<file path="config.mk">
export PLATFORM = asap7
export DESIGN_NAME = mem_bus_arbiter
export DESIGN_NICKNAME = d
export VERILOG_FILES = /design/src/rtl/mem_bus_arbiter.sv
export SDC_FILE = /design/constraint.sdc
export NUM_CORES = 1
export LEC_CHECK = 0
export BUFFER_PORTS_ARGS = -buffer_cell BUFx2_ASAP7_75t_R
export CORE_MARGIN = 1.5
export CORE_UTILIZATION = 40
export CORNER = BC
export DETAILED_ROUTE_END_ITERATION = 8
export GPL_TIMING_DRIVEN = 0
export PLACE_DENSITY = 0.69
export SLEW_MARGIN = 10
export SYNTH_ARGS = -nofsm -noshare
export SYNTH_HDL_FRONTEND = slang
export SYNTH_SLANG_ARGS = --single-unit
</file>
<file path="constraint.sdc">
# times in ps, capacitances in fF
create_clock -name clk -period 210 [get_ports clk]
set_input_delay 10.5 -clock clk [delete_from_list [all_inputs] [get_ports clk]]
set_output_delay 10.5 -clock clk [all_outputs]
set_load 2 [all_outputs]
</file>
<file path="src/rtl/mem_bus_arbiter.sv">
// Arbitrates one single-port synchronous RAM between the IF and MEM masters.
// Data has fixed priority; IF wins once STARVE_MAX consecutive data grants were made while it waited.
module mem_bus_arbiter #(
    parameter int ADDR_W     = 32,
    parameter int DATA_W     = 32,
    parameter int MEM_LAT    = 2,
    parameter int STARVE_MAX = 4
) (
    input  logic                  clk,
    input  logic                  rst,
    input  logic                  inst_req_i,
    input  logic [ADDR_W-1:0]     inst_addr_i,
    output logic [DATA_W-1:0]     inst_rdata_o,
    output logic                  inst_ack_o,
    input  logic                  data_req_i,
    input  logic                  data_we_i,
    input  logic [DATA_W/8-1:0]   data_sel_i,
    input  logic [ADDR_W-1:0]     data_addr_i,
    input  logic [DATA_W-1:0]     data_wdata_i,
    output logic [DATA_W-1:0]     data_rdata_o,
    output logic                  data_ack_o,
    output logic                  stallreq_if_o,
    output logic                  stallreq_mem_o,
    output logic                  mem_ce_o,
    output logic                  mem_we_o,
    output logic [DATA_W/8-1:0]   mem_sel_o,
    output logic [ADDR_W-1:0]     mem_addr_o,
    output logic [DATA_W-1:0]     mem_wdata_o,
    input  logic [DATA_W-1:0]     mem_rdata_i
);

    localparam int SEL_W = DATA_W / 8;
    localparam int CNT_W = $clog2(MEM_LAT + 1);
    localparam int STV_W = $clog2(STARVE_MAX + 1);

    localparam logic [1:0] S_IDLE = 2'd0;
    localparam logic [1:0] S_BUSY = 2'd1;
    localparam logic [1:0] S_ACK  = 2'd2;

    logic [1:0]        state_q, state_d;
    logic [CNT_W-1:0]  cnt_q, cnt_d;
    logic [STV_W-1:0]  starve_q, starve_d;
    logic              owner_data_q, owner_data_d;
    logic              we_q, we_d;
    logic [SEL_W-1:0]  sel_q, sel_d;
    logic [ADDR_W-1:0] addr_q, addr_d;
    logic [DATA_W-1:0] wdata_q, wdata_d;
    logic [DATA_W-1:0] irdata_q, irdata_d;
    logic [DATA_W-1:0] drdata_q, drdata_d;
    logic              grant_data;
    logic              grant_inst;

    assign grant_data = data_req_i && (!inst_req_i || (starve_q < STV_W'(STARVE_MAX)));
    assign grant_inst = inst_req_i && !grant_data;

    always_comb begin
        state_d      = state_q;
        cnt_d        = cnt_q;
        starve_d     = starve_q;
        owner_data_d = owner_data_q;
        we_d         = we_q;
        sel_d        = sel_q;
        addr_d       = addr_q;
        wdata_d      = wdata_q;
        irdata_d     = irdata_q;
        drdata_d     = drdata_q;
        case (state_q)
            S_IDLE: begin
                if (grant_data) begin
                    state_d      = S_BUSY;
                    cnt_d        = CNT_W'(1);
                    owner_data_d = 1'b1;
                    we_d         = data_we_i;
                    sel_d        = data_sel_i;
                    addr_d       = data_addr_i;
                    wdata_d      = data_wdata_i;
                    // grant_data with inst waiting implies starve_q < STARVE_MAX, so this saturates
                    starve_d     = inst_req_i ? starve_q + STV_W'(1) : '0;
                end else if (grant_inst) begin
                    state_d      = S_BUSY;
                    cnt_d        = CNT_W'(1);
                    owner_data_d = 1'b0;
                    we_d         = 1'b0;
                    sel_d        = '1;
                    addr_d       = inst_addr_i;
                    wdata_d      = '0;
                    starve_d     = '0;
                end
            end
            S_BUSY: begin
                if (cnt_q == CNT_W'(MEM_LAT)) begin
                    state_d = S_ACK;
                    if (owner_data_q) begin
                        drdata_d = we_q ? '0 : mem_rdata_i;
                    end else begin
                        irdata_d = mem_rdata_i;
                    end
                end else begin
                    cnt_d = cnt_q + CNT_W'(1);
                end
            end
            S_ACK:   state_d = S_IDLE;
            default: state_d = S_IDLE;
        endcase
    end

    always_ff @(posedge clk) begin
        if (!rst) begin
            state_q      <= S_IDLE;
            cnt_q        <= '0;
            starve_q     <= '0;
            owner_data_q <= 1'b0;
            we_q         <= 1'b0;
            sel_q        <= '0;
            addr_q       <= '0;
            wdata_q      <= '0;
            irdata_q     <= '0;
            drdata_q     <= '0;
        end else begin
            state_q      <= state_d;
            cnt_q        <= cnt_d;
            starve_q     <= starve_d;
            owner_data_q <= owner_data_d;
            we_q         <= we_d;
            sel_q        <= sel_d;
            addr_q       <= addr_d;
            wdata_q      <= wdata_d;
            irdata_q     <= irdata_d;
            drdata_q     <= drdata_d;
        end
    end

    // RAM strobes are only driven while a transfer is in flight
    assign mem_ce_o    = (state_q == S_BUSY);
    assign mem_we_o    = mem_ce_o & we_q;
    assign mem_sel_o   = mem_ce_o ? sel_q : '0;
    assign mem_addr_o  = mem_ce_o ? addr_q : '0;
    assign mem_wdata_o = mem_ce_o ? wdata_q : '0;

    assign inst_ack_o   = (state_q == S_ACK) & ~owner_data_q;
    assign data_ack_o   = (state_q == S_ACK) & owner_data_q;
    assign inst_rdata_o = irdata_q;
    assign data_rdata_o = drdata_q;

    assign stallreq_if_o  = inst_req_i & ~inst_ack_o;
    assign stallreq_mem_o = data_req_i & ~data_ack_o;

endmodule

</file>
### Word level (Yosys, flattened, before mapping)

Cells that the tools add are included.

* add/sub/neg operators: 2
* order comparisons: 1
* eq/ne operators: 6
* multiplexer cells: 22
* bitwise logic cells: 8
* reductions and logical operators: 13

Operator list (count)
* $mux W32: 7
* $mux W4: 3
* $mux W3: 3
* $reduce_and A3 Y1: 3
* $mux W2: 4
* $pmux W2 S2: 2
* $and A1 B1 Y1: 5
* $eq A2 B2 Y1 const B: 2
* $reduce_and A2 Y1: 2
* $reduce_bool A2 Y1: 2
* $add A3 B1 Y3 const B: 1
* $lt A3 B3 Y1 const B: 1
* $mux W1: 3
* $ne A3 B3 Y1 const B: 1
* $not A1 Y1: 3
* $add A2 B1 Y2 const B: 1
* $eq A2 B1 Y1 const B: 1
* $logic_and A1 B1 Y1: 2
* $logic_not A1 Y1: 2
* $logic_not A2 Y1: 1
* $ne A2 B1 Y1 const B: 1
* $ne A2 B2 Y1 const B: 1
* $logic_or A1 B1 Y1: 1

* flip-flop bits (word level): 141
* input bits: 137

### Depth between registers and ports, before layout

Gate-level depths: netlist of the first run.

* depth in word-level cells: 8
* depth in mapped cells: 6
* mapped depth without buffers: 5

### Worst setup path before layout of the first run

Ideal clock, no wire load.

* kind: flip-flop to flip-flop
* from: reg state_q[1]
* to: reg irdata_q[10], in the netlist inst_rdata_o[10]
* setup time: 15.2 ps
* arrival: 155.4 ps
* required time: 194.8 ps
* setup slack: 39.4 ps
* stages on the path, launching flop included: 7
* buffers on the path: 2
* period minus slack after synthesis: 170.6 ps
* path through: DFFHQNx1 INVx2 OR5x1 BUFx6f BUFx6f NAND2x1 OA211x2

* word-level cells in the longest chain between the ends: 2

Ends and longest elaborated chain
* start, declared: line 40 `logic [1:0] state_q, state_d;`
* start signal, assigned: line 120 `state_q <= state_d;`
* $eq A2 B1 Y1: line 67 `case (state_q)`
* $reduce_and A3 Y1 (no line)
* end signal, assigned: line 128 `irdata_q <= irdata_d;`
* end, declared: line 48 `logic [DATA_W-1:0] irdata_q, irdata_d;`

Every way passes these cells.
A chain may end at the register's enable or synchronous reset.

### Worst setup path in the final report of the first run

* from: reg state_q[0]
* to: out mem_wdata_o[12]

* word-level cells in the longest chain between the ends: 2

Ends and longest elaborated chain
* $eq A2 B1 Y1: line 134 `assign mem_ce_o = (state_q == S_BUSY);`
* $mux W32: line 138 `assign mem_wdata_o = mem_ce_o ? wdata_q : '0;`
* end, declared: line 28 `output logic [DATA_W-1:0] mem_wdata_o,`

Every way passes these cells.

==> results of run 1 <==
## worst max path at each step
stage               startpoint          endpoint  slack, ps  cells after the start
floorplan           state_q[1]  inst_rdata_o[10]         39                      6
global placement    state_q[1]  inst_rdata_o[27]         26                      6
detailed placement  state_q[1]  inst_rdata_o[27]         26                      6
CTS                 state_q[1]    mem_addr_o[27]        0.9                      4
global route        state_q[0]   mem_wdata_o[21]         -1                      5
finish              state_q[0]   mem_wdata_o[12]          4                      5
## power by group
group	switching [mW]	leakage, nW	internal [mW]
clock	0.474	4.74	0.569
sequential	0.0230	23.1	1.09
combinational	0.239	70.3	0.330
total	0.736	98.2	1.99
## state kept, by name (all words and copies together), names as in the netlist
name and count:
state_q 2, cnt_q 2, wdata_q 32, starve_q 3
owner_data_q 1, inst_rdata_o 32, addr_q 32, sel_q 4
we_q 1, data_rdata_o 32
## cell usage after synthesis (3+ instances only)
library cell / instances / area, sq um
AO221x1: 32 / 4.67
INVx2: 4 / 0.233
BUFx3: 10 / 0.875
NOR2x1: 39 / 3.41
AO32x1: 34 / 3.97
OA211x2: 70 / 8.16
BUFx2: 50 / 3.65
AND3x1: 104 / 9.10
AND2x2: 34 / 2.97
AO21x1: 3 / 0.262
DFFHQNx1: 141 / 41.1
OA21x2: 37 / 3.78
INVx1: 136 / 5.95
NAND2x1: 40 / 3.50
BUFx6f: 10 / 1.46
## worst min-delay path, delay by kind of cell
kind / cells / cell delay [ps]
buf+inv: 2 / 28
compound gates: 2 / 25
simple gates: 1 / 13
## cell type report
cell class	instances	share of cell area, %
tap	112	2.16
timing repair buffer	652	31.5
clock buffer	20	2.61
sequential	141	27.2
buffer	69	4.36
clock inverter	12	1.10
multi-input combinational	401	27.0
inverter	140	4.10
## timing repair
action                                  4_1_cts  5_1_grt
hold buffers                                235      141
setup buffers                                 2        1
gates cloned                                  0        0
endpoints found under the setup margin       56       59
hold endpoints to repair                    137       75
resized for setup                            21       13
## through the flow
step	util (%)	TNS [ps]
CTS	60.9	0
floorplan	-	0
global placement	50.8	0
detailed placement	50.8	0
finish	65.5	0
global route	65.5	-8.06
## cells in the final DEF (no fill, tap or decap), drive strengths merged, types with 2 or more instances in the layout
cell type / count
AND2: 35
AND3: 104
AO21: 3
AO221: 32
AO32: 34
BUF: 741
CKINVDC: 2
DFFHQN: 141
INV: 150
NAND2: 40
NOR2: 39
OA21: 37
OA211: 70
## metal layers
metal / wire length [um] / track usage, %
M7: 0 / 0
M6: 0 / 0
M5: 158 / 3.21
M3: 1460 / 19.5
M4: 377 / 5.40
M2: 1040 / 20.1
## logic make-up after synthesis
kind of cell	after synthesis
simple gates	221
flops	141
compound gates	180
buf+inv	210
==> results.ini, run 1 <==
[cells_and_area]
regArea_sq_um = 41.2
final_cell_count_no_fill = 1547
fin_nets = 1559
fin_area_sq_um = 151
syn_to_final_growth_pct = 60.7
diodes = 0
fillers = 1126
drive_above_1_share_pct = 62.9
multi_input_area_sq_um = 40.8

[pwr]
pwr_density_cell_mw_per_mm2 = 18000
ir_drop_uv = 5940
leakage_nw = 98.2
power_mw = 2.72

[clock_network]
cts_root_buf = BUFx4
h-tree-depth = 4
cts.path.max_buffers = 2
clk_pin_slew_ps = 12
numCtsBuffers = 17
clkSinkCount = 141
cts_tree = built
clk-insertion-delay-late_ps = 62

[routing]
antenna_left = 0
drt-initial-drc-count = 235
drc = 0
vias = 9761
first_pass_iters = 6
via_per_inst = 6.31
finalWirelength_um = 3040
wl_per_cell_um = 1.96

[placed_design]
dp_slack_ps = 25.6
place_area_sq_um = 117
post-place-cells = 1137
hpwl_um = 2030
io_buffers = 273
gp_congestion = 0.545

[timing]
finalClockSkew_ps = 3.43
holdWs_ps = 6.27
maxSlewViolCount = 0
fmaxAchievable_mhz = 4850
fin_crit_sh_pct = 98.1
rsz0062_at_grt = true
timing.slew.headroom_pct = 82.7
fin_ws_ps = 3.92
worst_pin_slew_ps = 55.3
hold_viol = 0
finalSetupViolations = 0
min_period_ps = 206

[synth]
synthFlopType = DFFHQNx1
synth_adder_area_share_pct = 0
yosys_register_bits = 141
yosysWarnings = 1
postSynthAreaPerCell_sq_um = 0.125
syn-num-nets = 889
synthSimpleGateAreaFrac_pct = 20.7
synth_cells = 752
synth-compound-area-share_pct = 22.7
synth_cell_types = 23
yosysSeqAreaShare_pct = 43.7
async_flop_share_pct = 0
synth_comb_area_leader = compound AO/OA/AOI/OAI gates
synth_area_sq_um = 94.1
synth-xor-area-share_pct = 0

[worst_setup_path]
worstPathArrival_ps = 196
cp_data_required_time_ps = 200
reg2reg_depth = 8
critical_path.startpoint_type = register
path_cells = INVx3 -> BUFx6f -> BUFx6f -> AND3x1 -> BUFx2
critical_path_buf_inv_count = 4
worstReg2RegStart = state_q[1]
path_max_fanout = 10
critPathKind = register to output port
cp-end-kind = output port
cpLargestDelayFamily = buffers and inverters
critPathMaxStageDelay_ps = 46
r2r-end = inst_rdata_o[26]
r2r_slack_ps = 5
cpMostUsedCell = BUFx6f
cpMaxStageDelayCell = DFFHQNx2

[min_path]
worstHoldPathType = input pin to register
min_to = owner_data_q
hold_depth = 5
min_from = data_req_i

[global_route]
gr-total-overflow = 0
grt_first_pass_wirelength_um = 4320
grt_pass1_vias = 8593
grt_max_degree = 17
grtUsageTotal_pct = 9.84

[flow_run]
max-cap-violations = 0

[floorplan]
initial_core_util_pct = 40.7
ios = 275
die_y_um = 18.3
placementRows = 56
fp.dieW_um = 18.3
core_sq_um = 231
die_area_sq_um = 336

[status]
status = complete, no violations

(Power assumes the default switching activity.)
==> inputs of run 2 (changes only) <==
==> constraint.sdc (replaced) <==
# times in ps, capacitances in fF
create_clock -name clk -period 210 [get_ports clk]
set_input_delay 42 -clock clk [delete_from_list [all_inputs] [get_ports clk]]
set_output_delay 42 -clock clk [all_outputs]
set_load 2 [all_outputs]
==> results.ini, run 2 (synthesized netlist as in run 1, its figures left out) <==
[clock_network]
h-tree-depth = 4  ; unchanged
clk-insertion-delay-late_ps = 62  ; about the same
cts.path.max_buffers = 2  ; unchanged
clk_pin_slew_ps = 14  ; +2 ps
cts_root_buf = BUFx4
cts_tree = built
clkSinkCount = 141  ; unchanged
numCtsBuffers = 17  ; unchanged

[status]
violations = negative setup slack
status = complete, but fails checks

[floorplan]
fp.dieW_um = 18.3  ; unchanged
die_area_sq_um = 336  ; unchanged
placementRows = 56  ; unchanged
initial_core_util_pct = 40.7  ; unchanged
die_y_um = 18.3  ; unchanged
ios = 275  ; unchanged
core_sq_um = 231  ; unchanged

[routing]
wl_per_cell_um = 2.16  ; +10%
drt-initial-drc-count = 186  ; -21%
finalWirelength_um = 2710  ; -11%
first_pass_iters = 4  ; -2
vias = 8361  ; -14%
via_per_inst = 6.67  ; +5.8%
drc = 0  ; unchanged
antenna_left = 0  ; unchanged

[worst_setup_path]
critPathKind = register to output port
path_max_fanout = 10  ; unchanged
cpMaxStageDelayCell = DFFHQNx2
worstPathArrival_ps = 191  ; -5 ps
cp_data_required_time_ps = 168  ; -32 ps
path_cells = INVx3 -> BUFx12f -> BUFx12f -> AND3x1 -> BUFx3
critPathMaxStageDelay_ps = 46  ; about the same
critical_path.startpoint_type = register
cp-end-kind = output port
cpMostUsedCell = BUFx12f

[timing]
worst_pin_slew_ps = 54.6  ; -0.756 ps
timing.slew.headroom_pct = 82.9  ; +0.24 points
finalClockSkew_ps = 3.57  ; +0.145 ps
finalSetupViolations = 74  ; +74
holdWs_ps = 2.82  ; -3.46 ps
fmaxAchievable_mhz = 4290  ; -11%
hold_viol = 0  ; unchanged
min_period_ps = 233  ; +26.8 ps
rsz0062_at_grt = true
fin_ws_ps = -22.8  ; -26.8 ps
maxSlewViolCount = 0  ; unchanged
fin_crit_sh_pct = 111  ; +13 points

[flow_run]
max-cap-violations = 0  ; unchanged

[placed_design]
post-place-cells = 1137  ; unchanged
hpwl_um = 2030  ; unchanged
io_buffers = 273  ; unchanged
gp_congestion = 0.545  ; unchanged

[global_route]
gr-total-overflow = 0  ; unchanged
grt_pass1_vias = 7802  ; -9.2%
grtUsageTotal_pct = 9.36  ; -0.48 points
grt_first_pass_wirelength_um = 4080  ; -5.5%
grt_max_degree = 17  ; unchanged

[cells_and_area]
most-common-layout-cells = BUFx2, DFFHQNx1, INVx1
fin_nets = 1265  ; -19%
final_cell_count_no_fill = 1253  ; -19%
final_common_cell = BUFx2
syn_to_final_growth_pct = 41.1
fillers = 1212  ; +7.6%
diodes = 0  ; unchanged
drive_above_1_share_pct = 53.6  ; -9.2 points
final_util_pct = 57.5  ; -8.0 points

[min_path]
worstHoldPathType = input pin to register

[pwr]
leakage_nw = 88.9  ; -9.4%
ir_drop_uv = 5670  ; -4.4%
pwr_density_cell_mw_per_mm2 = 19700  ; +9.6%

run 2: cell types whose count changed in the layout (fill, tap and decap cells not counted), moves of 6 or more:
cell | previous run | this run
BUFx12f | 0 | 6
BUFx6f | 17 | 27
BUFx3 | 16 | 77
BUFx2 | 685 | 316
run 2: what timing repair did:
action                     CTS  global route
setup endpoints to repair   74            74
hold endpoints to repair    62             8
setup buffers                8             3
gates resized for setup    137             1
pin swaps                    1             1
gates cloned                 5             0
hold buffers                62             8
run 2: cell type report:
type                            instances  area (sq um)  share of cell area [%]
Tap cell                              112          3.27                    2.46
Clock inverter                         12          1.66                    1.25
Inverter                              140          6.25                    4.71
Clock buffer                           20          3.95                    2.97
Timing Repair Buffer                  358          27.9                    21.0
Multi-Input combinational cell        401          41.1                    31.0
Buffer                                 69          7.54                    5.68
Sequential cell                       141          41.2                    31.0
run 2: path summary, 6_finish.rpt:
path                    endpoint             start  slack (ps)  cells after the start
hold reg to reg      wdata_q[23]       wdata_q[23]          46                      2
hold / removal       wdata_q[17]  data_wdata_i[17]           3                      3
setup reg to reg      addr_q[23]        state_q[1]           5                      8
setup / recovery  mem_wdata_o[1]        state_q[0]         -23                      5
run 2: critical path, delay by kind of cell, from the launching register on:
family | cells | cell delay [ps]
flops | 1 | 46
simple gates | 1 | 19
buf+inv | 4 | 60
run 2: power by group:
group | switching [mW] | internal, mW | leakage (nW)
Combinational | 0.211 | 0.260 | 61.0
Sequential | 0.0229 | 1.09 | 23.1
Clock | 0.472 | 0.569 | 4.74
run 2: per-stage QoR:
| step | power (mW) | setup TNS (ps) | instance area (sq um) | setup WS (ps) |
|---|---|---|---|---|
| after global placement | 1.53 | 0 | 117 | 13.1 |
| after global routing | 2.68 | -1974 | 133 | -30.4 |
| final | 2.62 | -1427 | 133 | -22.8 |
| after CTS | 2.63 | -1524 | 132 | -22.8 |
| after detailed placement | 1.53 | 0 | 117 | 13.3 |
| after floorplan | 1.40 | 0 | 94.1 | 39.4 |
run 2: layer usage:
layer / part of all wire [%] / global-route usage [%] / wire length [um] / vias up
M1: - / - / - / 3305
M2: 36 / 19.7 / 987 / 4274
M3: 45 / 17.7 / 1220 / 623
M4: 13 / 5.31 / 356 / 159
M5: 5.4 / 3.36 / 145 / 0
M6: 0 / 0 / 0 / 0
M7: 0 / 0 / 0 / -
